`src/rtl/shift_sequencer.sv`:
```
// Command sequencer for an N-bit universal shift register: one command per handshake, result returned on rsp_*.
// Build option: define SHSEQ_PRELOAD_EN to honour cmd_load (one LOAD cycle before a shift).
module shift_sequencer #(
    parameter int unsigned N  = 8,
    parameter int unsigned CW = $clog2(N) + 1
) (
    input  logic          clk,
    input  logic          clear,
    input  logic          cmd_valid,
    output logic          cmd_ready,
    input  logic [2:0]    cmd_op,
    input  logic [N-1:0]  cmd_data,
    input  logic [CW-1:0] cmd_count,
    input  logic          cmd_fill,
    input  logic          cmd_load,
    output logic          rsp_valid,
    input  logic          rsp_ready,
    output logic [N-1:0]  rsp_data,
    output logic          busy,
    output logic [2:0]    sr_S,
    output logic [N-1:0]  sr_D,
    output logic          sr_MSBin,
    output logic          sr_LSBin,
    input  logic [N-1:0]  sr_Q
);

    localparam logic [2:0] OP_NOP  = 3'd0;
    localparam logic [2:0] OP_LOAD = 3'd1;
    localparam logic [2:0] OP_LSR  = 3'd2;
    localparam logic [2:0] OP_LSL  = 3'd3;

    typedef enum logic [2:0] {
        IDLE   = 3'd0,
        LOAD   = 3'd1,
        SHIFT  = 3'd2,
        SETTLE = 3'd3,
        RESP   = 3'd4
    } state_t;

    state_t        state_q, state_d;
    logic [2:0]    op_q, op_d;
    logic [N-1:0]  data_q, data_d;
    logic          fill_q, fill_d;
    logic [CW-1:0] cnt_q, cnt_d;

    logic          cmd_ready_d, rsp_valid_d, busy_d;
    logic [N-1:0]  rsp_data_d, sr_D_d;
    logic [2:0]    sr_S_d;
    logic          sr_MSBin_d, sr_LSBin_d;

    logic [CW-1:0] eff_count_c;
    logic          preload_c;

    assign eff_count_c = (cmd_count > CW'(N)) ? CW'(N) : cmd_count;

`ifdef SHSEQ_PRELOAD_EN
    assign preload_c = cmd_load;
`else
    logic unused_load_c;
    assign unused_load_c = cmd_load;
    assign preload_c     = 1'b0;
`endif

    // State and registered outputs
    always_ff @(posedge clk or posedge clear) begin
        if (clear) begin
            state_q   <= IDLE;
            op_q      <= OP_NOP;
            data_q    <= '0;
            fill_q    <= 1'b0;
            cnt_q     <= '0;
            cmd_ready <= 1'b0;
            rsp_valid <= 1'b0;
            rsp_data  <= '0;
            busy      <= 1'b0;
            sr_S      <= OP_NOP;
            sr_D      <= '0;
            sr_MSBin  <= 1'b0;
            sr_LSBin  <= 1'b0;
        end else begin
            state_q   <= state_d;
            op_q      <= op_d;
            data_q    <= data_d;
            fill_q    <= fill_d;
            cnt_q     <= cnt_d;
            cmd_ready <= cmd_ready_d;
            rsp_valid <= rsp_valid_d;
            rsp_data  <= rsp_data_d;
            busy      <= busy_d;
            sr_S      <= sr_S_d;
            sr_D      <= sr_D_d;
            sr_MSBin  <= sr_MSBin_d;
            sr_LSBin  <= sr_LSBin_d;
        end
    end

    // Next state; the final SHIFT cycle (counter at zero) drives NOP, giving count+2 latency
    always_comb begin
        state_d     = state_q;
        op_d        = op_q;
        data_d      = data_q;
        fill_d      = fill_q;
        cnt_d       = cnt_q;
        rsp_valid_d = rsp_valid;
        rsp_data_d  = rsp_data;

        case (state_q)
            IDLE: begin
                if (cmd_valid && cmd_ready) begin
                    op_d   = cmd_op;
                    data_d = cmd_data;
                    fill_d = cmd_fill;
                    cnt_d  = eff_count_c;
                    if (cmd_op == OP_NOP)
                        state_d = SETTLE;
                    else if (cmd_op == OP_LOAD || preload_c)
                        state_d = LOAD;
                    else
                        state_d = SHIFT;
                end
            end
            LOAD:   state_d = (op_q == OP_LOAD) ? SETTLE : SHIFT;
            SHIFT: begin
                if (cnt_q == '0)
                    state_d = SETTLE;
                else
                    cnt_d = cnt_q - CW'(1);
            end
            SETTLE: begin
                rsp_data_d  = sr_Q;
                rsp_valid_d = 1'b1;
                state_d     = RESP;
            end
            RESP: begin
                if (rsp_ready) begin
                    rsp_valid_d = 1'b0;
                    state_d     = IDLE;
                end
            end
            default: state_d = IDLE;
        endcase

        // Register-side outputs follow the state being entered
        cmd_ready_d = (state_q == IDLE) && (state_d == IDLE);
        busy_d      = (state_d != IDLE);
        sr_S_d      = OP_NOP;
        sr_D_d      = '0;
        sr_MSBin_d  = 1'b0;
        sr_LSBin_d  = 1'b0;
        if (state_d == LOAD) begin
            sr_S_d = OP_LOAD;
            sr_D_d = data_d;
        end else if (state_d == SHIFT && cnt_d != '0) begin
            sr_S_d     = op_d;
            sr_MSBin_d = (op_d == OP_LSR) && fill_d;
            sr_LSBin_d = (op_d == OP_LSL) && fill_d;
        end
    end

endmodule

```
`config.mk`:
```
export PLATFORM = asap7
export DESIGN_NAME = shift_sequencer
export DESIGN_NICKNAME = d
export VERILOG_FILES = /design/src/rtl/shift_sequencer.sv
export SDC_FILE = /design/constraint.sdc
export NUM_CORES = 1
export LEC_CHECK = 0
export ABC_AREA = 1
export BUFFER_PORTS_ARGS = -buffer_cell BUFx2_ASAP7_75t_R
export CELL_PAD_IN_SITES_DETAIL_PLACEMENT = 1
export CELL_PAD_IN_SITES_GLOBAL_PLACEMENT = 2
export CORE_ASPECT_RATIO = 0.5
export CORE_MARGIN = 2.5
export CORE_UTILIZATION = 36
export CORNER = TC
export CTS_CLUSTER_DIAMETER = 20
export DETAILED_ROUTE_END_ITERATION = 10
export PLACE_DENSITY_LB_ADDON = 0.15
export SYNTH_ARGS = -nofsm -noshare
export SYNTH_HDL_FRONTEND = slang
export SYNTH_SLANG_ARGS = --single-unit
```
`constraint.sdc`:
```
# times in ps, capacitances in fF
create_clock -name clk -period 330 [get_ports clk]
set_input_delay 33 -clock clk [delete_from_list [all_inputs] [get_ports clk]]
set_output_delay 33 -clock clk [all_outputs]
set_load 2 [all_outputs]
```
==> flow_summary_export.csv, run 1 <==
group,metric,value,unit
run_status,status,"finished clean",
clock_tree,cts_setup_buffers,0,
clock_tree,clockRootBuffer,"BUFx4",
clock_tree,cts_tree,"done",
clock_tree,clock-sinks,43,
power,clkPwrFrac,13.3,%
clock_tree,clk_latency,58,ps
setup_path,cp_data_arrival_time,356,ps
floorplan,start_util,37.7,%
synthesis,synth.avg_cell_area,0.144,µm²
finish,seqCellArea,16.3,µm²
setup_path,critPathLaunchType,"flop",
routing,wl_per_cell,1.71,µm
clock_tree,clock_path_buffers,2,
sta,hold_viol,0,
setup_path,end_kind,"flop",
finish,multiInputGateArea,11.0,µm²
power,pwr-share-comb,49.9,%
routing,wl,639,µm
setup_path,cp_common_cell,"NAND2x2",
power,power_leakage,24.8,nW
sta,relSlewSlack,40.9,%
floorplan,core_area,80.1,µm²
synthesis,yosysSeqAreaShare,54.0,%
sta,clock.fmax,3280,MHz
power,p_int,413,µW
setup_path,worstSetupPathType,"flop to flop",
global_route,grt_pass1_vias,2054,
routing,viasPerCell,5.39,
clock_tree,tritoncts.num_buffers,5,
synthesis,synthCells,209,
routing,ant_nets,0,
routing,drcViolationCount,0,
clock_tree,ctsResizeCount,0,
synthesis,synthTopCellsByArea,"DFFASRHQNx1 54%, NOR2x1 9.0%, INVx1 6.5%",
sta,finalSetupViolCount,0,
setup_path,crit_slowest_cell,"DFFASRHQNx1",
sta,fin_hold_ws,8.98,ps
clock_tree,hold_buffers,19,
floorplan,dieWidth,18.0,µm
synthesis,synth_cell_types,25,
finish,fillers,565,
routing,drtIter0Drc,28,
finish,syn_to_final_growth,29.7,%
finish,diodes,0,
global_route,grt_start_max_net_pins,44,
routing,vias,2016,
global_route,track_usage,3.93,%
sta,period_share,92.5,%
placed_design,gp_congestion,0.496,
setup_path,critPathMaxFanout,8,
global_route,gr-total-overflow,0,
sta,rsz0062_at_grt,"no",
placed_design,numPortBuffers,51,
floorplan,num_rows,23,
floorplan,dieArea,206,µm²
power,pwr_density_cell,18400,nW/µm²
clock_tree,cts.clk_slew.worst_paths,26,ps
sta,period_needed,305,ps
synthesis,synth.top_cell.area_share,54.0,%
floorplan,dieHeight,11.5,µm
power,sw_frac_of_total,42.6,%
placed_design,dpl.hpwl,495,µm
power,switchingPower,306,µW
power,ir_drop,5700,µV
floorplan,io-pin-count,53,
setup_path,path_cells,"NAND2x2, NOR2x2, NAND2x2, BUFx3, NOR2x1, AO21x1, NAND3x1, NOR3x1",
clock_tree,htree_levels,2,
job,maxCapViolCount,0,
synthesis,ys_seq_elements,43,
synthesis,synth_top_cell_by_area,"DFFASRHQNx1",
hold_path,min_path_cells,3,
setup_path,cpPeakStageDelay,78,ps
synthesis,yosys_warnings,1,
finish,nets,356,
hold_path,hold_path.class,"input pin to flop",
finish,drive_above_1_share,30.8,%
sta,slew_violations,0,
global_route,grt_pass1_wl,1040,µm
sta,worstMarginPinSlew,189,ps
setup_path,required,380,ps
sta,finalSetupTns,0,ps
power,pwr-share-seq,36.9,%
setup_path,r2r_cells,8,
sta,fin_worst_skew,3.35,ps
routing,dr.pass1.iters,4,
synthesis,syn_area,30.2,µm²
path summary, 6_finish.rpt:
path                            startpoint           to  slack [ps]
max in group asynchronous            clear      sr_S[2]         274
worst min-delay path               sr_Q[3]  rsp_data[3]           9
worst max register to register  state_q[2]     sr_LSBin          25
worst min register to register     op_q[1]      op_q[1]          65
worst max-delay path            state_q[2]     sr_LSBin          25
min in group asynchronous            clear  rsp_data[0]          13
synth_stat cells (all sizes together):
library cell and instances:
INV 49, DFFASRHQN 43, NOR2 33, AO21 20, NAND2 15, OAI21 11
AND3 10, AOI21 7, BUF 6, AND2 4, NAND3 3, NOR3 2
OA21 2, AOI211 1, OR3 1, TIEHI 1, XOR2 1
registers in the layout (all words and copies together), names as in the netlist:
name / cells
busy: 1
cmd_ready: 1
cnt_q: 4
data_q: 8
fill_q: 1
op_q: 3
rsp_data: 8
rsp_valid: 1
sr_D: 8
sr_LSBin: 1
sr_MSBin: 1
sr_S: 3
state_q: 3
placed cells by master (no fill, tap or decap), types with 2 or more instances in the layout:
| master | Yosys | routed |
|---|---|---|
| NOR2x2 | 2 | 2 |
| AND3x1 | 10 | 10 |
| NAND2x2 | 2 | 2 |
| BUFx2 | 4 | 70 |
| AO21x1 | 18 | 18 |
| BUFx3 | 1 | 5 |
| BUFx4 | 0 | 5 |
| DFFASRHQNx1 | 43 | 43 |
| OAI21x1 | 11 | 11 |
| NOR3x1 | 2 | 2 |
| NAND3x1 | 3 | 3 |
| TIEHIx1 | 1 | 43 |
| AND2x2 | 4 | 4 |
| INVx1 | 45 | 44 |
| AOI21x1 | 7 | 7 |
| AO21x2 | 2 | 2 |
| NOR2x1 | 31 | 31 |
| OA21x2 | 2 | 2 |
| INVx3 | 1 | 2 |
| NAND2x1 | 13 | 13 |
| INVx2 | 2 | 3 |
power groups by stage:
stage               logic, mW  clock network [mW]  registers [mW]
finish                  0.359              0.0953           0.265
global route            0.383               0.103           0.269
CTS                     0.365              0.0977           0.265
detailed placement      0.360                   0           0.270
global placement        0.356                   0           0.269
floorplan               0.293                   0           0.266
metal layers:
layer,global-route usage (%),wire length [µm],vias to the layer above
M6,0,0,0
M3,7.05,285,75
M2,7.93,250,1084
M5,1.70,40,0
M4,2.69,62,36
M1,-,-,821
M7,0,0,-
cell type report:
class	instances	share of cell area, %
flip-flops and latches	43	41.6
clock inverters	2	0.484
well taps	46	3.43
multi-input cells	110	28.0
inverters	49	5.77
repair buffers	75	14.1
clock buffers	6	1.75
tie cells	43	4.80
worst max-delay path: cells and delay by family, from the launching register on:
| kind | cells | cell delay (ps) |
|---|---|---|
| DFF | 1 | 78 |
| AOI/OAI and AO/OA | 1 | 33 |
| and+or+nand+nor | 6 | 148 |
| buffers and inverters | 1 | 36 |
through the flow:
step	std cells	util, %	setup slack (ps)	power [mW]	instance area [µm²]
finish	374	48.9	24.8	0.719	39.2
global route	374	48.9	9.45	0.754	39.2
CTS	374	48.9	21.8	0.728	39.2
detailed placement	347	46.0	28.3	0.630	36.9
global placement	347	46.0	30.9	0.625	36.9
floorplan	251	-	31.8	0.558	32.0
cells by family after synthesis:
logic type / after synthesis / synth area share [%]
compound gates: 41 / 14.1
xor+xnor: 1 / 0.531
buf+inv: 55 / 9.56
flops: 43 / 54.0
other cells: 1 / 0.145
simple gates: 68 / 21.7
(Power assumes the default switching activity.)
==> run 2: changes to the inputs <==
--- a/config.mk
+++ b/config.mk
@@ -7,7 +7,7 @@
 export LEC_CHECK = 0
 export ABC_AREA = 1
 export BUFFER_PORTS_ARGS = -buffer_cell BUFx2_ASAP7_75t_R
-export CELL_PAD_IN_SITES_DETAIL_PLACEMENT = 1
+export CELL_PAD_IN_SITES_DETAIL_PLACEMENT = 2
 export CELL_PAD_IN_SITES_GLOBAL_PLACEMENT = 2
 export CORE_ASPECT_RATIO = 0.5
 export CORE_MARGIN = 2.5
==> flow_summary_export.csv, run 2 (synthesis gave the netlist of run 1 again) <==
group,metric,value,unit
run_status,status,"finished clean",
setup_path,worstSetupPathType,"flop to flop",
sta,slew_violations,0,
power,total_power,715,µW
sta,period_share,92.8,%
power,clkPwrFrac,12.5,%
routing,drtIter0Drc,29,
routing,wl_per_cell,1.85,µm
global_route,grt_pass1_wl,1100,µm
placed_design,place_ws,28.0,ps
setup_path,end_kind,"flop",
sta,finalSetupTns,0,ps
setup_path,r2r_start,"state_q[2]",
finish,drive_above_1_share,30.6,%
sta,relSlewSlack,39.7,%
finish,nets,355,
clock_tree,cts_tree,"done",
power,power_leakage,24.6,nW
placed_design,numPortBuffers,51,
clock_tree,cts.clk_slew.worst_paths,27,ps
sta,period_needed,306,ps
clock_tree,clk_latency,58,ps
job,maxCapViolCount,0,
clock_tree,clock-sinks,43,
finish,reg_top3,"data_q x8, rsp_data x8, sr_D x8",
sta,worstMarginPinSlew,193,ps
global_route,track_usage,4.21,%
hold_path,min_path_cells,3,
placed_design,gp_congestion,0.496,
routing,drcViolationCount,0,
clock_tree,clockRootBuffer,"BUFx4",
power,sw_frac_of_total,43.5,%
finish,layout_commonest_cell,"BUFx2",
floorplan,dieArea,206,µm²
sta,clock.fmax,3260,MHz
global_route,gr-total-overflow,0,
power,pwr-share-comb,50.4,%
floorplan,dieWidth,18.0,µm
routing,ant_nets,0,
floorplan,io-pin-count,53,
hold_path,min_to,"op_q[1]",
power,ir_drop,5600,µV
placed_design,place_area,36.9,µm²
power,pwr_density_cell,18200,nW/µm²
sta,rsz0062_at_grt,"no",
setup_path,critPathMaxFanout,8,
hold_path,hold_path.class,"input pin to flop",
routing,vias,2117,
global_route,grt_start_max_net_pins,44,
setup_path,r2r_cells,8,
setup_path,critPathLaunchType,"flop",
power,pwr-share-seq,37.1,%
placed_design,dpl.hpwl,531,µm
finish,finish.instance_area,39.2,µm²
floorplan,core_area,80.1,µm²
routing,viasPerCell,5.68,
sta,hold_viol,0,
finish,syn_to_final_growth,29.8,%
sta,finalSetupViolCount,0,
routing,wl,689,µm
hold_path,min-delay-start,"cmd_op[1]",
global_route,grt_pass1_vias,2181,
setup_path,cp_data_arrival_time,357,ps
power,switchingPower,311,µW
floorplan,dieHeight,11.5,µm
clock_tree,clock_path_buffers,2,
finish,mostFrequentLayoutCells,"69 x BUFx2, 44 x INVx1, 43 x DFFASRHQNx1, 43 x TIEHIx1, 31 x NOR2x1",
power,p_int,404,µW
setup_path,r2r_setup_slack,24,ps
finish,diodes,0,
floorplan,start_util,37.7,%
setup_path,required,381,ps
floorplan,num_rows,23,
sta,layout_setup_ws,23.6,ps
setup_path,r2r_end,"sr_MSBin",
routing,dr.pass1.iters,2,
clock_tree,tritoncts.num_buffers,5,
clock_tree,ctsResizeCount,0,
sta,fin_worst_skew,3.50,ps
clock_tree,htree_levels,2,
==> run 2: changes by cell type in the layout (fill, tap and decap cells not counted), sizes merged <==
cell / before / now
BUF: 81 / 79
CKINVDC: 0 / 1
==> run 2: routing by layer <==
layer | wire length, µm | global-route usage, %
M2 | 244 | 7.61
M4 | 82 | 3.16
M5 | 49 | 1.91
M7 | 0 | 0
M6 | 0 | 0
M3 | 313 | 8.04
==> run 2: metrics by stage <==
stage | util (%) | instances | hold WS (ps)
after global routing | 48.9 | 373 | 0.143
final | 48.9 | 373 | 1.00
after detailed placement | 46.0 | 347 | 58.2
after CTS | 48.9 | 373 | 0.459
after global placement | 46.0 | 347 | 57.6
after floorplan | - | 251 | 40.9
==> run 2: layout make-up <==
type | instances | area, µm²
Fill cell | 558 | 40.9
Sequential cell | 43 | 16.3
Multi-Input combinational cell | 110 | 11.0
Timing Repair Buffer | 74 | 5.47
Inverter | 49 | 2.26
Tie cell | 43 | 1.88
Tap cell | 46 | 1.34
Clock buffer | 5 | 0.510
Clock inverter | 3 | 0.481
==> run 2: worst max path at each step <==
stage                          start        to  cells after the start
after floorplan           state_q[0]   sr_S[0]                      8
after global placement    state_q[2]  sr_LSBin                      8
after detailed placement  state_q[2]  sr_MSBin                      8
after CTS                 state_q[2]  sr_MSBin                      8
after global routing      state_q[2]  sr_LSBin                      8
final                     state_q[2]  sr_MSBin                      8
==> run 2: power groups by stage <==
stage / Sequential (mW) / Combinational (mW) / Clock (mW)
detailed placement: 0.270 / 0.363 / 0
CTS: 0.266 / 0.368 / 0.0916
global route: 0.269 / 0.386 / 0.0955
finish: 0.265 / 0.361 / 0.0891
floorplan: 0.266 / 0.293 / 0
global placement: 0.269 / 0.356 / 0
==> run 2: critical path: stages, from the launching register on <==
cell and delay, ps:
DFFASRHQNx1 79, NAND2x2 35, NOR2x2 23, NAND2x2 31
BUFx3 36, NOR2x1 13, AO21x1 33, NAND3x1 26
NOR3x1 21
==> run 2: timing repair <==
action / in CTS / in global routing
setup buffers: 0 / 0
hold buffers: 18 / 0
hold endpoints to repair: 19 / 0
endpoints found under the setup margin: 0 / 0
==> run 3: changes to the inputs <==
--- a/config.mk
+++ b/config.mk
@@ -7,6 +7,7 @@
 export LEC_CHECK = 0
 export ABC_AREA = 1
 export BUFFER_PORTS_ARGS = -buffer_cell BUFx2_ASAP7_75t_R
+export CAP_MARGIN = 20
 export CELL_PAD_IN_SITES_DETAIL_PLACEMENT = 2
 export CELL_PAD_IN_SITES_GLOBAL_PLACEMENT = 2
 export CORE_ASPECT_RATIO = 0.5
==> constraint.sdc (replaced) <==
# times in ps, capacitances in fF
create_clock -name clk -period 330 [get_ports clk]
set_input_delay 49.5 -clock clk [delete_from_list [all_inputs] [get_ports clk]]
set_output_delay 49.5 -clock clk [all_outputs]
set_load 2 [all_outputs]
==> flow_summary_export.csv, run 3 (synthesis gave the netlist of run 1 again) <==
group,metric,value,unit
setup_path,worstSetupPathType,"flop to flop",
placed_design,place_inst,347,
routing,drt-m2-wl,235,µm
sta,clock.fmax,3270,MHz
power,switchingPower,309,µW
power,sw_frac_of_total,43.5,%
job,maxCapViolCount,0,
clock_tree,ctsResizeCount,0,
clock_tree,tritoncts.num_buffers,5,
sta,hold_viol,0,
setup_path,cp_data_arrival_time,357,ps
finish,layout_commonest_cell,"BUFx2",
floorplan,dieArea,206,µm²
floorplan,core_area,80.1,µm²
global_route,grt_pass1_vias,2095,
routing,wl,646,µm
setup_path,path_cells,"NAND2x2, NOR2x2, NAND2x2, BUFx3, NOR2x1, AO21x1, NAND3x1, NOR3x1",
global_route,track_usage,3.99,%
sta,layout_setup_ws,24.3,ps
clock_tree,clockRootBuffer,"BUFx4",
setup_path,cpPeakStageDelay,79,ps
sta,rsz0062_at_grt,"no",
global_route,gr-total-overflow,0,
sta,finalSetupViolCount,0,
finish,diodes,0,
floorplan,io-pin-count,53,
placed_design,numPortBuffers,51,
power,clkPwrFrac,12.5,%
placed_design,dpl.hpwl,527,µm
finish,drive_above_1_share,26.5,%
routing,drtIter0Drc,38,
floorplan,dieWidth,18.0,µm
routing,m3_length,283,µm
clock_tree,cts_setup_buffers,0,
floorplan,num_rows,23,
setup_path,r2r_cells,8,
setup_path,path_depth,8,
routing,wl_per_cell,1.82,µm
routing,viasPerCell,5.61,
sta,fin_worst_skew,3.96,ps
clock_tree,clock-sinks,43,
finish,nets,337,
clock_tree,cts.clk_slew.worst_paths,28,ps
sta,period_share,92.6,%
power,pwr_density_cell,18700,nW/µm²
finish,syn_to_final_growth,25.5,%
setup_path,required,381,ps
routing,vias,1993,
setup_path,critPathLaunchType,"flop",
finish,reg_top3,"data_q x8, rsp_data x8, sr_D x8",
floorplan,start_util,37.7,%
placed_design,gp_congestion,0.496,
finish,finish.instance_area,37.9,µm²
power,power_leakage,23.4,nW
clock_tree,clk_latency,58,ps
power,ir_drop,5680,µV
setup_path,r2r_setup_slack,24,ps
setup_path,crit_family,"simple AND/OR/NAND/NOR gates",
global_route,grt_start_max_net_pins,44,
sta,worstMarginPinSlew,192,ps
clock_tree,cts_tree,"done",
clock_tree,htree_levels,2,
global_route,grt_pass1_wl,1050,µm
power,pwr-share-seq,37.4,%
placed_design,place_ws,27.8,ps
power,pwr-share-comb,50.1,%
routing,wl_m4,80,µm
sta,relSlewSlack,40.0,%
setup_path,crit_slowest_cell,"DFFASRHQNx1",
sta,finalSetupTns,0,ps
sta,slew_violations,0,
power,p_int,401,µW
routing,ant_nets,0,
setup_path,path_buf_inv,1,
routing,dr.pass1.iters,2,
routing,drcViolationCount,0,
hold_path,hold_path.class,"input pin to flop",
finish,fillers,549,
setup_path,end_kind,"flop",
finish,layout.cells.non_filler,355,
finish,mostFrequentLayoutCells,"51 x BUFx2, 44 x INVx1, 43 x DFFASRHQNx1, 43 x TIEHIx1, 31 x NOR2x1",
setup_path,cp_common_cell,"NAND2x2",
placed_design,place_area,36.9,µm²
sta,period_needed,306,ps
clock_tree,clock_path_buffers,2,
setup_path,critPathMaxFanout,8,
clock_tree,hold_buffers,0,
run_status,status,"finished clean",
floorplan,dieHeight,11.5,µm
hold_path,min_path_cells,2,
[run 3: power by group through the flow]
stage	Clock, mW	Sequential, mW	Combinational (mW)
final	0.0890	0.265	0.356
after global routing	0.0948	0.269	0.381
after CTS	0.0909	0.266	0.363
after detailed placement	0	0.270	0.362
after global placement	0	0.269	0.356
after floorplan	0	0.266	0.293
[run 3: path summary, 6_finish.rpt]
kind,from,to
max,state_q[2],sr_MSBin
min,sr_Q[6],rsp_data[6]
max reg2reg,state_q[2],sr_MSBin
min reg2reg,op_q[1],op_q[1]
max in group asynchronous,clear,op_q[0]
min in group asynchronous,clear,rsp_data[7]
[run 3: cell type report]
cell class                      count  area [µm²]  area share, %
Inverter                           49        2.26           5.96
Clock buffer                        5       0.510           1.35
Multi-Input combinational cell    110        11.0           28.9
Tie cell                           43        1.88           4.96
Timing Repair Buffer               56        4.16           11.0
Clock inverter                      3       0.481           1.27
Tap cell                           46        1.34           3.54
Sequential cell                    43        16.3           43.0
[run 3: routing by layer]
layer	GRT usage (%)	part of all wire [%]	vias to the layer above
M7	0	0	-
M6	0	0	0
M5	1.62	7.1	0
M4	3.26	12	33
M3	7.32	44	88
M2	7.47	36	1089
M1	-	-	783
[run 3: stage by stage]
step,total power [mW],hold slack [ps],utilization [%]
6_report,0.710,7.71,47.3
2_1_floorplan,0.558,57.4,-
5_1_grt,0.745,4.40,47.3
3_3_place_gp,0.626,64.9,46.0
4_1_cts,0.720,6.10,47.3
3_5_place_dp,0.632,67.5,46.0
